--- config.mk ---
export PLATFORM = asap7
export DESIGN_NAME = alu_dispatch
export DESIGN_NICKNAME = d
export VERILOG_FILES = /design/src/rtl/alu_dispatch.sv
export SDC_FILE = /design/constraint.sdc
export NUM_CORES = 1
export LEC_CHECK = 0
export ABC_AREA = 0
export BUFFER_PORTS_ARGS = -buffer_cell BUFx2_ASAP7_75t_R
export CORE_MARGIN = 2.5
export CORE_UTILIZATION = 47
export CORNER = BC
export CTS_BUF_LIST = BUFx8_ASAP7_75t_R
export DETAILED_ROUTE_END_ITERATION = 10
export PLACE_DENSITY = 0.85
export SKIP_CTS_REPAIR_TIMING = 1
export SLEW_MARGIN = 0
export SYNTH_ARGS = -nofsm -noshare
export SYNTH_HDL_FRONTEND = slang
export SYNTH_SLANG_ARGS = --single-unit
--- constraint.sdc ---
# times in ps, capacitances in fF
create_clock -name clk -period 315 [get_ports clk]
set_input_delay 47.25 -clock clk [delete_from_list [all_inputs] [get_ports clk]]
set_output_delay 47.25 -clock clk [all_outputs]
set_load 2 [all_outputs]
--- src/rtl/alu_dispatch.sv ---
// Two-stage issue/capture front end for the 32-bit ALU: S1 drives the ALU, S2 captures result, flags and tag.
// Latency 2 cycles accept-to-out_valid; full throughput; with S2 stalled, one more op parks in S1, then in_ready drops.
module alu_dispatch #(
  parameter int DATA_W = 32,
  parameter int TAG_W  = 5
) (
  input  logic              clk,
  input  logic              reset_n,
  input  logic              in_valid,
  output logic              in_ready,
  input  logic [3:0]        in_op,
  input  logic [DATA_W-1:0] in_a,
  input  logic [DATA_W-1:0] in_b,
  input  logic [TAG_W-1:0]  in_tag,
  output logic [DATA_W-1:0] alu_op_a,
  output logic [DATA_W-1:0] alu_op_b,
  output logic [3:0]        alu_op_code,
  input  logic [DATA_W-1:0] alu_out,
  input  logic              alu_flag_carry,
  input  logic              alu_flag_overflow,
  input  logic              alu_flag_parity,
  input  logic              alu_flag_neg,
  output logic              out_valid,
  input  logic              out_ready,
  output logic [DATA_W-1:0] out_result,
  output logic [TAG_W-1:0]  out_tag,
  output logic              out_carry,
  output logic              out_overflow,
  output logic              out_parity,
  output logic              out_neg
);

  localparam logic [3:0] OP_NOP = 4'd0;
  localparam logic [3:0] OP_ADD = 4'd9;
  localparam logic [3:0] OP_SUB = 4'd10;
  localparam logic [3:0] OP_RSV = 4'd13;

  typedef struct packed {
    logic [3:0]        op;
    logic [DATA_W-1:0] a;
    logic [DATA_W-1:0] b;
    logic [TAG_W-1:0]  tag;
  } req_t;

  typedef struct packed {
    logic [DATA_W-1:0] result;
    logic [TAG_W-1:0]  tag;
    logic              carry;
    logic              overflow;
    logic              parity;
    logic              neg;
  } res_t;

  logic s1_valid;
  req_t s1_q;
  res_t s2_q;
  logic carry_q;

  logic s1_drop;
  logic s1_adv;
  logic s2_load;
  logic is_addsub;
  logic accept;

  assign s1_drop   = (s1_q.op == OP_NOP) || (s1_q.op >= OP_RSV);
  assign s1_adv    = s1_valid && (s1_drop || !out_valid || out_ready);
  assign in_ready  = !s1_valid || s1_adv;
  assign accept    = in_valid && in_ready;
  assign s2_load   = s1_adv && !s1_drop;
  assign is_addsub = (s1_q.op == OP_ADD) || (s1_q.op == OP_SUB);

  // S1 payload is zeroed whenever it empties so the ALU sees a quiet NOP.
  always_ff @(posedge clk) begin
    if (!reset_n) begin
      s1_valid <= 1'b0;
      s1_q     <= '0;
    end else if (accept) begin
      s1_valid <= 1'b1;
      s1_q     <= '{op: in_op, a: in_a, b: in_b, tag: in_tag};
    end else if (s1_adv) begin
      s1_valid <= 1'b0;
      s1_q     <= '0;
    end
  end

  // A load in the same cycle as a drain wins, keeping out_valid high.
  always_ff @(posedge clk) begin
    if (!reset_n) begin
      out_valid <= 1'b0;
      s2_q      <= '0;
      carry_q   <= 1'b0;
    end else if (s2_load) begin
      out_valid <= 1'b1;
      s2_q      <= '{result:   alu_out,
                     tag:      s1_q.tag,
                     carry:    is_addsub ? alu_flag_carry : carry_q,
                     overflow: alu_flag_overflow,
                     parity:   alu_flag_parity,
                     neg:      alu_flag_neg};
      if (is_addsub) carry_q <= alu_flag_carry;
    end else if (out_valid && out_ready) begin
      out_valid <= 1'b0;
    end
  end

  assign alu_op_code  = s1_q.op;
  assign alu_op_a     = s1_q.a;
  assign alu_op_b     = s1_q.b;

  assign out_result   = s2_q.result;
  assign out_tag      = s2_q.tag;
  assign out_carry    = s2_q.carry;
  assign out_overflow = s2_q.overflow;
  assign out_parity   = s2_q.parity;
  assign out_neg      = s2_q.neg;

endmodule

--- asap7_excerpts/config.mk ---
# Excerpt of asap7/config.mk
# A value set with ?= is a default, which the design's own settings replace.
export DONT_USE_CELLS          = *x1p*_ASAP7* *xp*_ASAP7*
export DONT_USE_CELLS          += SDF* ICG*
export IO_PLACER_H             ?= M4
export IO_PLACER_V             ?= M5
export PLACE_DENSITY ?= 0.60
export MIN_ROUTING_LAYER       ?= M2
export MIN_CLK_ROUTING_LAYER   ?= M4
export MAX_ROUTING_LAYER       ?= M7
--- asap7_excerpts/tech.lef ---
# Excerpt of asap7/lef/asap7_tech_1x_201209.lef
LAYER M1
  TYPE ROUTING ;
  DIRECTION VERTICAL ;
  PITCH 0.036 ;
  WIDTH 0.018 ;
END M1
LAYER M2
  TYPE ROUTING ;
  DIRECTION HORIZONTAL ;
  WIDTH 0.018 ;
  PITCH 0.045 0.036 ;
END M2
LAYER M3
  TYPE ROUTING ;
  DIRECTION VERTICAL ;
  PITCH 0.036 ;
  WIDTH 0.018 ;
END M3
LAYER M4
  TYPE ROUTING ;
  DIRECTION HORIZONTAL ;
  PITCH 0.048 ;
  WIDTH 0.024 ;
END M4
LAYER M5
  TYPE ROUTING ;
  DIRECTION VERTICAL ;
  PITCH 0.048 ;
  WIDTH 0.024 ;
END M5
LAYER M6
  TYPE ROUTING ;
  DIRECTION HORIZONTAL ;
  PITCH 0.064 ;
  WIDTH 0.032 ;
END M6
LAYER M7
  TYPE ROUTING ;
  DIRECTION VERTICAL ;
  PITCH 0.064 ;
  WIDTH 0.032 ;
  TYPE ROUTING ;
  DIRECTION VERTICAL ;
END M7
# Excerpt of asap7/lef/asap7sc7p5t_28_R_1x_220121a.lef
SITE asap7sc7p5t
  CLASS CORE ;
  SIZE 0.054 BY 0.270 ;
END asap7sc7p5t
--- asap7_excerpts/setRC.tcl ---
# Excerpt of asap7/setRC.tcl
# Resistance in kohm and capacitance in fF, per um of wire. Final timing uses extracted values instead.
set_layer_rc -layer M2 -resistance 4.62311E-02 -capacitance 1.84542E-01
set_layer_rc -layer M3 -resistance 3.63251E-02 -capacitance 1.53955E-01
set_layer_rc -layer M4 -resistance 2.03083E-02 -capacitance 1.89434E-01
set_layer_rc -layer M5 -resistance 1.93005E-02 -capacitance 1.71593E-01
set_layer_rc -layer M6 -resistance 1.18619E-02 -capacitance 1.76146E-01
set_layer_rc -layer M7 -resistance 1.25311E-02 -capacitance 1.47030E-01
set_wire_rc -signal -resistance 3.23151E-02 -capacitance 1.73323E-01
set_wire_rc -clock -resistance 5.13971E-02 -capacitance 1.44549E-01
--- asap7_excerpts/cells.lib ---
/* An excerpt, not the whole library; the values are those that the flow read. Cells: for some kinds
   of gate, the type with the most instances after synthesis of the first run. It also covers part
   of the worst setup path after synthesis of the first run. Delay tables are given for some arcs of
   that path, cut to the rows and columns near its slews and loads. Where several tables fit an
   arc's edges, the slowest sets its delay; tables that set no delay on this path are left out.
   Units and nominal conditions, the same in each file, are given once. Other cells, attributes and
   tables are omitted. */
/* asap7/lib/NLDM/asap7sc7p5t_AO_RVT_FF_nldm_211120.lib.gz */
library (asap7sc7p5t_AO_RVT_FF_nldm_211120) {
  delay_model : table_lookup;
  capacitive_load_unit (1,ff);
  leakage_power_unit : "1pW";
  time_unit : "1ps";
  voltage_unit : "1V";
  input_threshold_pct_fall : 50;
  input_threshold_pct_rise : 50;
  nom_temperature : 0;
  nom_voltage : 0.77;
  output_threshold_pct_fall : 50;
  output_threshold_pct_rise : 50;
  slew_lower_threshold_pct_fall : 10;
  slew_lower_threshold_pct_rise : 10;
  slew_upper_threshold_pct_fall : 90;
  slew_upper_threshold_pct_rise : 90;
  operating_conditions (PVT_0P77V_0C) {
    process : 1;
    temperature : 0;
    voltage : 0.77;
  }
  lu_table_template (delay_template_7x7_x1) {
    variable_1 : input_net_transition;
    variable_2 : total_output_net_capacitance;
  }
  cell (AO32x1_ASAP7_75t_R) {
    area : 0.11664;
    leakage_power () {
      value : 81.0493;
    }
    pin (Y) {
      direction : output;
      function : "(A1 * A2 * A3) + (B1 * B2)";
    }
    pin (A1) {
      direction : input;
      capacitance : 0.555933;
    }
    pin (A2) {
      direction : input;
      capacitance : 0.469737;
    }
    pin (A3) {
      direction : input;
      capacitance : 0.517448;
    }
    pin (B1) {
      direction : input;
      capacitance : 0.485909;
    }
    pin (B2) {
      direction : input;
      capacitance : 0.443089;
    }
  }
  cell (AOI211x1_ASAP7_75t_R) {
    area : 0.17496;
    pin (Y) {
      direction : output;
      function : "(!A1 * !B * !C) + (!A2 * !B * !C)";
      timing () {
        related_pin : "A2";
        timing_sense : negative_unate;
        timing_type : combinational;
        cell_fall (delay_template_7x7_x1) {
          index_1 ("20, 40, 80");
          index_2 ("1.44, 2.88, 5.76, 11.52");
          values ( \
            "18.989, 24.9554, 36.5249, 59.4617", \
            "24.2984, 31.0471, 42.5583, 65.7453", \
            "31.3689, 39.9187, 54.432, 78.178" \
          );
        }
      }
    }
    pin (A1) {
      direction : input;
      capacitance : 0.91577;
    }
    pin (A2) {
      direction : input;
      capacitance : 0.997;
    }
    pin (B) {
      direction : input;
      capacitance : 0.975073;
    }
    pin (C) {
      direction : input;
      capacitance : 1.05968;
    }
  }
}
/* asap7/lib/NLDM/asap7sc7p5t_INVBUF_RVT_FF_nldm_220122.lib.gz */
library (asap7sc7p5t_INVBUF_RVT_FF_nldm_211120) {
  lu_table_template (delay_template_7x7_x1) {
    variable_1 : input_net_transition;
    variable_2 : total_output_net_capacitance;
  }
  cell (BUFx12f_ASAP7_75t_R) {
    area : 0.26244;
    pin (Y) {
      direction : output;
      function : "A";
      timing () {
        related_pin : "A";
        timing_sense : positive_unate;
        timing_type : combinational;
        cell_fall (delay_template_7x7_x1) {
          index_1 ("10, 20");
          index_2 ("5.76, 11.52");
          values ( \
            "13.8548, 15.603", \
            "16.8647, 18.6264" \
          );
        }
      }
    }
    pin (A) {
      direction : input;
      capacitance : 2.60175;
    }
  }
  cell (BUFx2_ASAP7_75t_R) {
    area : 0.0729;
    leakage_power () {
      value : 86.9786;
    }
    pin (Y) {
      direction : output;
      function : "A";
    }
    pin (A) {
      direction : input;
      capacitance : 0.577042;
    }
  }
  cell (BUFx6f_ASAP7_75t_R) {
    area : 0.1458;
    pin (Y) {
      direction : output;
      function : "A";
      timing () {
        related_pin : "A";
        timing_sense : positive_unate;
        timing_type : combinational;
        cell_fall (delay_template_7x7_x1) {
          index_1 ("10, 20");
          index_2 ("11.52, 23.04");
          values ( \
            "17.745, 22.5971", \
            "20.795, 25.6444" \
          );
        }
      }
    }
    pin (A) {
      direction : input;
      capacitance : 1.33316;
    }
  }
  cell (INVx1_ASAP7_75t_R) {
    area : 0.04374;
    leakage_power () {
      value : 32.6162;
    }
    pin (Y) {
      direction : output;
      function : "!A";
    }
    pin (A) {
      direction : input;
      capacitance : 0.683716;
    }
  }
}
/* asap7/lib/NLDM/asap7sc7p5t_OA_RVT_FF_nldm_211120.lib.gz */
library (asap7sc7p5t_OA_RVT_FF_nldm_211120) {
  lu_table_template (delay_template_7x7_x1) {
    variable_1 : input_net_transition;
    variable_2 : total_output_net_capacitance;
  }
  cell (OA211x2_ASAP7_75t_R) {
    area : 0.11664;
    leakage_power () {
      value : 109.87;
    }
    pin (Y) {
      direction : output;
      function : "(A1 * B * C) + (A2 * B * C)";
      timing () {
        related_pin : "B";
        timing_sense : positive_unate;
        timing_type : combinational;
        when : "(A1 * !A2 * C)";
        cell_rise (delay_template_7x7_x1) {
          index_1 ("10, 20");
          index_2 ("1.44, 2.88, 5.76");
          values ( \
            "21.0047, 23.8775, 28.6563", \
            "23.1398, 26.0131, 30.7879" \
          );
        }
      }
    }
    pin (A1) {
      direction : input;
      capacitance : 0.541166;
    }
    pin (A2) {
      direction : input;
      capacitance : 0.570419;
    }
    pin (B) {
      direction : input;
      capacitance : 0.437017;
    }
    pin (C) {
      direction : input;
      capacitance : 0.447261;
    }
  }
}
/* asap7/lib/NLDM/asap7sc7p5t_SIMPLE_RVT_FF_nldm_211120.lib.gz */
library (asap7sc7p5t_SIMPLE_RVT_FF_nldm_250407) {
  lu_table_template (delay_template_7x7) {
    variable_1 : input_net_transition;
    variable_2 : total_output_net_capacitance;
  }
  cell (NAND2x1_ASAP7_75t_R) {
    area : 0.08748;
    pin (Y) {
      direction : output;
      function : "(!A) + (!B)";
      timing () {
        related_pin : "B";
        timing_sense : negative_unate;
        timing_type : combinational;
        cell_rise (delay_template_7x7) {
          index_1 ("5, 10, 20");
          index_2 ("0.72, 1.44, 2.88");
          values ( \
            "6.22961, 8.31209, 12.2772", \
            "7.80387, 9.91639, 13.8902", \
            "10.0462, 12.84, 17.2648" \
          );
        }
      }
    }
    pin (A) {
      direction : input;
      capacitance : 1.07898;
    }
    pin (B) {
      direction : input;
      capacitance : 1.08055;
    }
  }
  cell (OR4x1_ASAP7_75t_R) {
    area : 0.10206;
    pin (Y) {
      direction : output;
      function : "(A) + (B) + (C) + (D)";
      timing () {
        related_pin : "C";
        timing_sense : positive_unate;
        timing_type : combinational;
        cell_fall (delay_template_7x7) {
          index_1 ("40, 80, 160");
          index_2 ("0.72, 1.44");
          values ( \
            "30.6466, 33.6204", \
            "35.292, 38.3431", \
            "43.4682, 46.7068" \
          );
        }
      }
    }
    pin (A) {
      direction : input;
      capacitance : 0.65693;
    }
    pin (B) {
      direction : input;
      capacitance : 0.613645;
    }
    pin (C) {
      direction : input;
      capacitance : 0.612334;
    }
    pin (D) {
      direction : input;
      capacitance : 0.630443;
    }
  }
}
/* asap7/lib/NLDM/asap7sc7p5t_SEQ_RVT_FF_nldm_220123.lib */
library (asap7sc7p5t_SEQ_RVT_FF_nldm_220123) {
  lu_table_template (delay_template_7x7) {
    variable_1 : input_net_transition;
    variable_2 : total_output_net_capacitance;
  }
  cell (DFFHQNx1_ASAP7_75t_R) {
    area : 0.2916;
    leakage_power () {
      value : 150.698;
    }
    pin (QN) {
      direction : output;
      function : "IQN";
      timing () {
        related_pin : "CLK";
        timing_sense : non_unate;
        timing_type : rising_edge;
        cell_rise (delay_template_7x7) {
          index_1 ("5, 10");
          index_2 ("2.88, 5.76, 11.52");
          values ( \
            "42.5329, 51.6495, 67.6078", \
            "44.0722, 53.2093, 69.1807" \
          );
        }
      }
    }
    pin (CLK) {
      direction : input;
      capacitance : 0.52201;
    }
    pin (D) {
      direction : input;
      capacitance : 0.62135;
    }
    ff (IQN,IQNN) {
      clocked_on : "CLK";
      next_state : "!D";
    }
  }
}
* Yosys cells after proc, flatten, opt, wreduce, memory -nomap -nowiden
Cells that the tools add are included.
Storage, ports and cells: flip-flop bits (word level) 116, latch bits 0, memory bits (writable) 0, bits in read-only memories 0, input bits 113, output and inout port bits 111, word-level logic and storage cells 37, memories 0
Operators by class: add/subtract/negate cells 0, multipliers 0, divide/modulo/power cells 0, $lt $le $gt $ge 1, equal/unequal tests 2, shifts and indexed selects 0, multiplexer cells 6, bitwise logic cells 0, reductions and logical operators 16
Operator list (number):
- $mux W73 | 2
- $eq A4 B4 Y1 const B | 2
- $logic_or A1 B1 Y1 | 5
- $ge A4 B4 Y1 const B | 1
- $logic_and A1 B1 Y1 | 4
- $logic_not A4 Y1 | 1
- $mux W1 | 4
- $reduce_bool A2 Y1 | 2
- $logic_not A1 Y1 | 3
- $reduce_and A2 Y1 | 1

* Longest topological paths before layout
Gate-level depths: netlist of the first run.
word-level depth 8, mapped depth 6, depth with buffers taken out 5

* Least setup slack after synthesis of the first run
Ideal clock, no wire load.
path type register to register, start register s1_q (netlist bit alu_op_code[1]), end register s2_q (netlist bit out_neg), setup time 15.2 ps, arrival 171.4 ps, required time 299.8 ps, setup slack 128.4 ps, cell stages (with the launch flop) 7, path buffers 2, period minus slack after synthesis 186.6 ps, cell sequence DFFHQNx1 -> AOI211x1 -> OR4x1 -> BUFx6f -> BUFx12f -> NAND2x1 -> OA211x2
Between the ends: word-level cells in the longest chain between the ends 6, elaborated cells between the ends (all ways) 8, classes of those cells order compare: 1; reduce/logical: 7
Ends and longest elaborated chain:
- start: declaration | line 55 | req_t s1_q;
- start signal: assignment | line 79 | s1_q <= '{op: in_op, a: in_a, b: in_b, tag: in_tag};
- $ge A4 B4 Y1 / $logic_not A4 Y1 (equally long branches) | line 65 | assign s1_drop = (s1_q.op == OP_NOP) || (s1_q.op >= OP_RSV);
- $logic_or A1 B1 Y1 * | line 65
- $logic_or A1 B1 Y1 (2 in a row) | line 66 | assign s1_adv = s1_valid && (s1_drop || !out_valid || out_ready);
- $logic_and A1 B1 Y1 | line 66
- $logic_and A1 B1 Y1 * | line 69 | assign s2_load = s1_adv && !s1_drop;
- end signal: assignment | line 94 | s2_q <= '{result: alu_out,
- end: declaration | line 56 | res_t s2_q;
Every way passes the cells marked *; elsewhere a longest branch is shown, timed or not. A chain may end at the register's enable or synchronous reset.

* Worst setup path after layout of the first run
start register s1_q (netlist bit alu_op_code[1]), end register s2_q (netlist bit out_result[30])
Same word-level chain as after synthesis.

* The excerpt's cells in the synthesized netlist of the first run
Cells by type:
- INVx1 | number 117, total area 5.118 um2
- DFFHQNx1 | number 116, total area 33.826 um2
- BUFx2 | number 83, total area 6.051 um2
- AO32x1 | number 73, total area 8.515 um2
- OA211x2 | number 41, total area 4.782 um2
- NAND2x1 | number 41, total area 3.587 um2
- BUFx6f | number 8, total area 1.166 um2
- BUFx12f | number 4, total area 1.050 um2
- AOI211x1 | number 1, total area 0.175 um2
- OR4x1 | number 1, total area 0.102 um2
- types not in the excerpt (12) | number 22, total area 2.420 um2
- total | number 507, total area 66.791 um2

* Slew, load and delay along the worst setup path after synthesis of the first run
Ideal clock, no wire load.
Start of the path: path type register to register, clock arrival at the launching flip-flop 0.0 ps
Arcs:
- DFFHQNx1 | arc CLK->QN, transitions rise->rise, slew at the input 0.0 ps, output load 3.29 fF, arc delay 42.3 ps
- AOI211x1 | arc A2->Y, transitions rise->fall, slew at the input 28.2 ps, output load 4.09 fF, arc delay 32.3 ps
- OR4x1 | arc C->Y, transitions fall->fall, slew at the input 48.1 ps, output load 1.33 fF, arc delay 34.1 ps
- BUFx6f | arc A->Y, transitions fall->fall, slew at the input 13.8 ps, output load 13.16 fF, arc delay 19.6 ps
- BUFx12f | arc A->Y, transitions fall->fall, slew at the input 14.7 ps, output load 10.81 fF, arc delay 16.8 ps
- NAND2x1 | arc B->Y, transitions fall->rise, slew at the input 9.2 ps, output load 0.44 fF, arc delay 6.7 ps
- OA211x2 | arc B->Y, transitions rise->rise, slew at the input 11.0 ps, output load 0.62 fF, arc delay 19.6 ps
At the end point: arrival 171.4 ps, required time 299.8 ps, setup slack 128.4 ps

==> metrics, run 1 <==
post-synth top area share=between 50% and 60%; top cells by count, synth=117 x INVx1, 116 x DFFHQNx1, 83 x BUFx2; DP HPWL=1399 um; crit path cell chain=AOI211x1 > OR4x2 > BUFx6f > NAND2x1 > OA211x2; DRT Wirelength=~1800 um; Root Buffer=BUFx8; crit path DAT=272 ps; vias in the first global route=approximately 4,700; CTS tree=done; wire length per cell=~2.4 um; GR Util All Layers=7.429%; boundary pin count=224; Leak=0.04804 uW; Max Clock Skew=approximately 3 ps; Total Die Area=between 200 and 300 um2; I/O Buffers=~220; Slew @ Worst Pin=165.6 ps; ys flop type=DFFHQNx1; Hold Crit Class=input pin to flop; CP max stage delay=64 ps; clock slew seen by the registers of the worst setup and hold paths=roughly 12 ps; largest area contributor in the netlist=DFFHQNx1; Async S/R FF share, synth=0%; Final min period=between 200 and 250 ps; total grt overflow=0; Rows=between 40 and 50; count of unique library cells instantiated by Yosys=22; largest net degree at the start of global routing=roughly 120; final setup fails=0; most frequent cell after synthesis=INVx1; fin nets=about 760; CP max FO=36; Post-Syn Area per Cell=around 0.13 um2; setup tns final=0 ps; Routed Antenna Nets=0; slowest cell on the critical path=OR4x2; main area contributors after synthesis=DFFHQNx1 51%, AO32x1 13%, BUFx2 9.1%; Vias=around 4,900; CTS Buf Count=17; DRC=0; Syn. warnings=1; height of the die=roughly 17 um; Mapped Nets=between 600 and 700; RSZ-0062 raised after global routing=no; Core ar.=between 100 and 150 um2; area grow syn2layout=22.38%; drt first-iter violations=194; Cell Area, Synth=~67 um2; share of layout cells above drive strength 1=46.98%; via/cell ratio=roughly 6.5; Clock Sinks=116; Crit. End Element=flop; Initial Util=between 40% and 50%; Worst Setup Start Kind=flop; gpl congestion=roughly 0.57; pre-CTS setup slack=between 80 and 90 ps; Seq/Total Area, Yosys=around 50%; Post-Synthesis Cells=about 510; total of max-cap violations=0; Worst-Skew Late Latency=roughly 47 ps; ant diodes=0; fin. max-slew vios=0; VDD IR max=~5700 uV; status=finished clean; setup ws final=about 81 ps; Crit path required time=353 ps; Pre-antenna DRT Iters=4; die width=around 17 um; Reg2Reg Depth=5; total number of H-tree levels=4; Yosys reg bits=~120; Power Density=16,670 mW/mm2; Hold Crit Depth=2; FMAX=between 4000 and 5000 MHz; Worst slew margin=about half; fin crit share=about three quarters; clock buffer depth=2; Setup CP Type=flop to flop; final hold vios=0; global-route wire length before repair=2633 um
==> flip-flops by register name, indices dropped and copies added, names as in the netlist <==
register	cells
out_neg	1
alu_op_b	32
s1_valid	1
alu_op_a	32
out_valid	1
out_tag	5
out_overflow	1
carry_q	1
out_result	32
s1_q	5
alu_op_code	4
out_parity	1
==> stage by stage <==
step	total power [uW]	instance area (um2)	utilization (%)	hold slack, ps	cells
after floorplan	768.9	66.79	-	42.38	507
after global placement	813.6	77.10	55.90	43.00	716
after detailed placement	816.9	77.10	55.90	43.24	716
after CTS	1369	81.74	59.26	11.57	748
after global routing	1398	81.74	59.26	11.63	748
final	1363	81.74	59.26	13.57	748
==> layer usage <==
metal	wire length (um)	vias to the layer above	GRT usage, %
M7	0	-	0
M6	0	0	0
M5	178	0	4.750
M4	429	127	9.311
M3	666	437	11.24
M2	518	2425	12.41
M1	-	1909	-
==> where the power goes <==
part | total (uW) | switching, uW | internal, uW
Combinational | 184 | 90.1 | 94.0
Sequential | 617 | 17.0 | 600
Clock | 562 | 223 | 339
==> critical path, delay by kind of cell, from the launching register on <==
kind | cells | cell delay [ps]
AOI/OAI and AO/OA | 2 | 55
and+or+nand+nor | 2 | 78
DFF | 1 | 46
buffers and inverters | 1 | 32
==> worst paths after layout <==
path / start / endpoint / slack [ps]
worst min register to register: s1_q[2]$_SDFFE_PN0P_ / s1_q[2]$_SDFFE_PN0P_ / 44
worst max-delay path: alu_op_code[1]$_SDFFE_PN0P_ / out_result[30]$_SDFFE_PN0P_ / 81
worst min-delay path: in_a[21] / alu_op_a[21]$_SDFFE_PN0P_ / 14
worst max register to register: alu_op_code[1]$_SDFFE_PN0P_ / out_result[30]$_SDFFE_PN0P_ / 81
==> cells by family (layout without fill, tap and decap cells) <==
logic type             after synthesis  after routing  share of synthesized area (%)
buffers and inverters              222            377                          21.35
XOR/XNOR                             1              1                         0.2401
AND/OR/NAND/NOR                     50             50                          7.138
AO/OA/AOI/OAI                      118            118                          20.63
flip-flops                         116            116                          50.64
==> final cells by class <==
cell class | count | area (um2)
Fill cell | 675 | 56.19
Sequential cell | 116 | 33.83
Multi-Input combinational cell | 169 | 18.72
Timing Repair Buffer | 227 | 16.84
Inverter | 118 | 5.205
Clock buffer | 23 | 4.024
Tap cell | 86 | 2.508
Clock inverter | 9 | 0.6124
==> placed cells by master, fill, tap and decap left out, types with 4 or more instances in the layout <==
cell type and instances:
DFFHQNx1 116, INVx1 118, AO32x1 73, OA211x2 41, BUFx6f 4, BUFx2 223
BUFx8 23, NAND2x1 41
(Power assumes the default switching activity.)
==> run 2, diff against run 1 <==
==> constraint.sdc (replaced) <==
# times in ps, capacitances in fF
create_clock -name clk -period 240 [get_ports clk]
set_input_delay 36 -clock clk [delete_from_list [all_inputs] [get_ports clk]]
set_output_delay 36 -clock clk [all_outputs]
set_load 2 [all_outputs]
==> run 2 against run 1 <==
  * Non-clock buffer count rose by 6
  * Routed wire length fell by 0.28%
  * Die area stayed put
  * Worst hold slack got worse by 10 ps
  * Setup slack lost 51 ps
  * Via count up 1.2%
  * First-iteration DRC count shrank 6.2%
  * Cell area is essentially flat
  * Combinational power grew 33%
  * Largest power group unchanged
==> metrics, run 2 (synthesized netlist as in run 1, its figures left out) <==
Pre-antenna DRT Iters=4; Sw Pwr=roughly 400 uW; FILL cells=between 700 and 800; most common cell after layout, fill and taps aside=BUFx2; slowest cell on the critical path=OR4x2; setup tns final=0 ps; final instance area=between 80 and 90 um2; CTS Buf Count=17; CP max FO=13; crit path cell chain=AOI211x1 > OR4x2 > BUFx3 > NAND2x1 > OA211x2; boundary pin count=between 200 and 250; I/O Buffers=around 220; status=finished clean; Rows=43; Initial Util=about half; final hold vios=0; most frequent cells in the layout=223 x BUFx2, 120 x INVx1, 116 x DFFHQNx1; fin. max-slew vios=0; P_int=about 1300 uW; fin crit share=roughly 88%; drt first-iter violations=approximately 180; total grt overflow=0; placed cell count=around 720; RSZ-0062 raised after global routing=no; VDD IR max=around 7700 uV; DRC=0; fin cells=roughly 750; FMAX=between 4000 and 5000 MHz; total number of H-tree levels=4; share of layout cells above drive strength 1=46.92%; setup ws final=a little under 30 ps; Setup CP Type=flop to flop; Vias=4,958; Crit path required time=277 ps; ant diodes=0; height of the die=approximately 17 um; post-place instance area=approximately 80 um2; Core ar.=137.9 um2; Leak=between 0.04 and 0.05 uW; final setup fails=0; clock buffer depth=2; Crit. End Element=flop; Combinational Power Share=about 14%; total of max-cap violations=0; fin nets=768; Max Clock Skew=between 2 and 3 ps; clock slew seen by the registers of the worst setup and hold paths=about 11 ps; Hold Crit Class=input pin to flop; Root Buffer=BUFx8; gpl congestion=~0.55; Total Die Area=about 290 um2; Final min period=210.7 ps; switch share=a little under a quarter; Sequential Power Share=47.0%; CTS tree=done; global-route wire length before repair=roughly 2600 um; crit path DAT=approximately 250 ps; DP HPWL=between 1000 and 1500 um; Worst-Skew Late Latency=46 ps; via/cell ratio=6.602; DRT Wirelength=roughly 1800 um; GR Util All Layers=under 10%; die width=between 15 and 20 um; Power Total=approximately 1700 uW; wire length per cell=about 2.4 um; Routed Antenna Nets=0; pre-CTS setup slack=around 26 ps; Worst slew margin=~64%; Worst Setup Start Kind=flop; vias in the first global route=approximately 4,800; largest net degree at the start of global routing=74; Clock Sinks=~120; Slew @ Worst Pin=around 120 ps; Power Density=21,080 mW/mm2; power share of the clock group=about two fifths; CP max stage delay=56 ps; area grow syn2layout=22.48%
==> run 2: changes by cell type in the layout (fill, tap and decap cells not counted) <==
| cell | before | now |
|---|---|---|
| INVx1 | 118 | 120 |
| BUFx6f | 4 | 5 |
| BUFx8 | 23 | 21 |
| INVx3 | 3 | 2 |
| BUFx3 | 0 | 5 |
| INVx4 | 3 | 1 |
==> run 2: stage by stage <==
step | utilization (%) | hold slack [ps]
global placement | 56.32 | 43.01
floorplan | - | 41.20
CTS | 59.31 | 1.083
detailed placement | 56.32 | 43.39
global route | 59.31 | 1.059
finish | 59.31 | 3.144
==> run 2: power groups by stage <==
| stage | Clock (uW) | Combinational (uW) | Sequential (uW) |
|---|---|---|---|
| 6_report | 670 | 245 | 810 |
| 5_1_grt | 701 | 257 | 811 |
| 4_1_cts | 678 | 247 | 810 |
| 3_5_place_dp | 0 | 246 | 830 |
| 3_3_place_gp | 0 | 242 | 829 |
| 2_1_floorplan | 0 | 182 | 827 |
==> run 2: path summary, 6_finish.rpt <==
| check | to | from | slack (ps) | cells past startpoint |
|---|---|---|---|---|
| min | alu_op_a[29]$_SDFFE_PN0P_ | in_a[29] | 3 | 2 |
| max | out_result[18]$_SDFFE_PN0P_ | alu_op_code[1]$_SDFFE_PN0P_ | 29 | 5 |
| max reg2reg | out_result[18]$_SDFFE_PN0P_ | alu_op_code[1]$_SDFFE_PN0P_ | 29 | 5 |
| min reg2reg | alu_op_a[18]$_SDFFE_PN0P_ | alu_op_a[18]$_SDFFE_PN0P_ | 43 | 2 |
==> run 2: final cells by class <==
type / instances / area (um2) / share of cell area [%]
inverters: 118 / 5.205 / 6.363
clock inverters: 8 / 0.4520 / 0.5525
clock buffers: 21 / 3.674 / 4.491
repair buffers: 233 / 17.42 / 21.30
flip-flops and latches: 116 / 33.83 / 41.35
multi-input cells: 169 / 18.72 / 22.88
well taps: 86 / 2.508 / 3.065
==> run 2: worst max-delay path, delay by kind of cell (launching register included) <==
kind            cells  cell delay, ps
simple gates        2              66
compound gates      2              53
flops               1              46
buf+inv             1              31
==> run 2: routing by layer <==
| metal | GRT usage, % | up-vias | routed length [um] |
|---|---|---|---|
| M1 | - | 1918 | - |
| M2 | 11.81 | 2427 | 515 |
| M3 | 12.08 | 470 | 669 |
| M4 | 8.445 | 141 | 414 |
| M5 | 4.524 | 2 | 187 |
| M6 | 0 | 0 | 0 |
| M7 | 0 | - | 0 |
==> run 3, diff against run 2 <==
==> constraint.sdc (replaced) <==
# times in ps, capacitances in fF
create_clock -name clk -period 250 [get_ports clk]
set_input_delay 37.5 -clock clk [delete_from_list [all_inputs] [get_ports clk]]
set_output_delay 37.5 -clock clk [all_outputs]
set_load 2 [all_outputs]
==> run 3 against run 2 <==
  * Clock power shrank 2%
  * Setup slack gained 12 ps
  * Global-route usage grew 0.13 points
  * Utilization is essentially flat
  * Worst hold slack gained 1.4 ps
  * First-iteration DRC count grew 25%
  * Die area is the same
  * Routed wire length grew 0.84%
  * Sequential power shrank 4.1%
  * Largest cell class unchanged
  * Largest power group unchanged
==> metrics, run 3 (synthesized netlist as in run 1, its figures left out) <==
status=finished clean; clock slew seen by the registers of the worst setup and hold paths=about 12 ps; Max Clock Skew=2.800 ps; critical path launch point=alu_op_code[1]$_SDFFE_PN0P_; M3 WL=700 um; Worst slew margin=67.50%; FMAX=between 4000 and 5000 MHz; height of the die=approximately 17 um; DRC=0; most frequent cells in the layout=223 x BUFx2, 119 x INVx1, 116 x DFFHQNx1; Routed Antenna Nets=0; I/O Buffers=223; Worst Hold Launch=in_a[23]; clock buffer depth=2; setup tns final=0 ps; Rows=43; Root Buffer=BUFx8; Worst-Skew Late Latency=46 ps; Initial Util=roughly half; wire length per cell=2.406 um; RSZ-0062 raised after global routing=no; fin. max-slew vios=0; fin nets=between 700 and 800; Clock Sinks=116; Final min period=roughly 210 ps; CP max FO=4; drt first-iter violations=around 230; Core ar.=approximately 140 um2; Crit path required time=213 ps; CP max stage delay=47 ps; final hold vios=0; total of max-cap violations=0; Worst Setup Start Kind=flop; fin cells=~750; slowest cell on the critical path=DFFHQNx1; largest net degree at the start of global routing=between 70 and 80; via/cell ratio=6.590; placed cell count=about 700; total number of H-tree levels=4; DP HPWL=approximately 1400 um; crit path cell chain=AOI211x1 > NOR3x2 > INVx4 > BUFx2; global-route wire length before repair=~2600 um; DRT Wirelength=about 1800 um; Vias=slightly below 5,000; Crit. End Element=primary output; Slew @ Worst Pin=a little over 100 ps; VDD IR max=just over 7000 uV; total grt overflow=0; Pre-antenna DRT Iters=4; Hold Crit Class=input pin to flop; Setup CP Type=flop to primary output; Leak=between 0.04 and 0.05 uW; ant diodes=0; gpl congestion=0.5590; GR Util All Layers=roughly 7.4%; die width=approximately 17 um; fin crit share=between 80% and 90%; area grow syn2layout=22.40%; M2 wire length=515 um; crit path DAT=between 150 and 200 ps; Total Die Area=between 200 and 300 um2; most common cell after layout, fill and taps aside=BUFx2; CTS tree=done; boundary pin count=about 220; CTS Buf Count=17; vias in the first global route=4,829; M4 wire len=around 410 um; Power Density=a little over 20,000 mW/mm2; FF-to-FF Start=alu_op_code[1]$_SDFFE_PN0P_; final setup fails=0; share of layout cells above drive strength 1=approximately 47%
==> run 3: changes by cell type in the layout (fill, tap and decap cells not counted), sizes merged <==
cell / change
INV: -1
BUF: -1
==> run 3: metrics by stage <==
| stage | utilization [%] | cell area [um2] | hold slack (ps) | power, uW | setup slack [ps] |
|---|---|---|---|---|---|
| after detailed placement | 56.19 | 77.51 | 43.25 | 1032 | 47.90 |
| final | 59.27 | 81.75 | 4.546 | 1670 | 41.75 |
| after global placement | 56.19 | 77.51 | 43.05 | 1027 | 53.54 |
| after CTS | 59.27 | 81.75 | 3.961 | 1683 | 40.10 |
| after floorplan | - | 66.79 | 42.38 | 968.8 | 63.40 |
| after global routing | 59.27 | 81.75 | 1.790 | 1716 | 34.10 |
==> run 3: report_power, final <==
group	leakage (uW)	total (uW)	internal [uW]	switching, uW
clock	0.00356	659	403	256
combinational	0.0257	234	120	115
sequential	0.0189	777	756	21.2
total	0.0482	1670	1280	392
==> run 3: layout make-up <==
| class | instances | area (um2) |
|---|---|---|
| fill | 689 | 56.18 |
| sequential | 116 | 33.83 |
| multi-input combinational | 169 | 18.72 |
| timing repair buffer | 231 | 17.25 |
| inverter | 118 | 5.205 |
| clock buffer | 22 | 3.849 |
| tap | 86 | 2.508 |
| clock inverter | 7 | 0.3937 |
==> run 3: path summary, 6_finish.rpt <==
kind                            slack [ps]  cells past startpoint                   endpoint
worst min-delay path                     5                      2  alu_op_a[23]$_SDFFE_PN0P_
worst max-delay path                    42                      4                   in_ready
worst min register to register          44                      2  alu_op_b[18]$_SDFFE_PN0P_
worst max register to register          49                      5  alu_op_b[27]$_SDFFE_PN0P_
==> run 3: worst max-delay path, delay by kind of cell, from the launching register on <==
| family | cells | cell delay [ps] |
|---|---|---|
| AO/OA/AOI/OAI | 1 | 34 |
| AND/OR/NAND/NOR | 1 | 19 |
| flip-flops | 1 | 47 |
| buffers and inverters | 2 | 23 |
==> run 3: layer usage <==
metal / share of wire, % / vias up / track usage [%]
M7: 0 / - / 0
M6: 0 / 0 / 0
M5: 9.5 / 0 / 4.425
M4: 23 / 122 / 8.597
M3: 39 / 459 / 12.34
M2: 29 / 2440 / 12.13
M1: - / 1915 / -
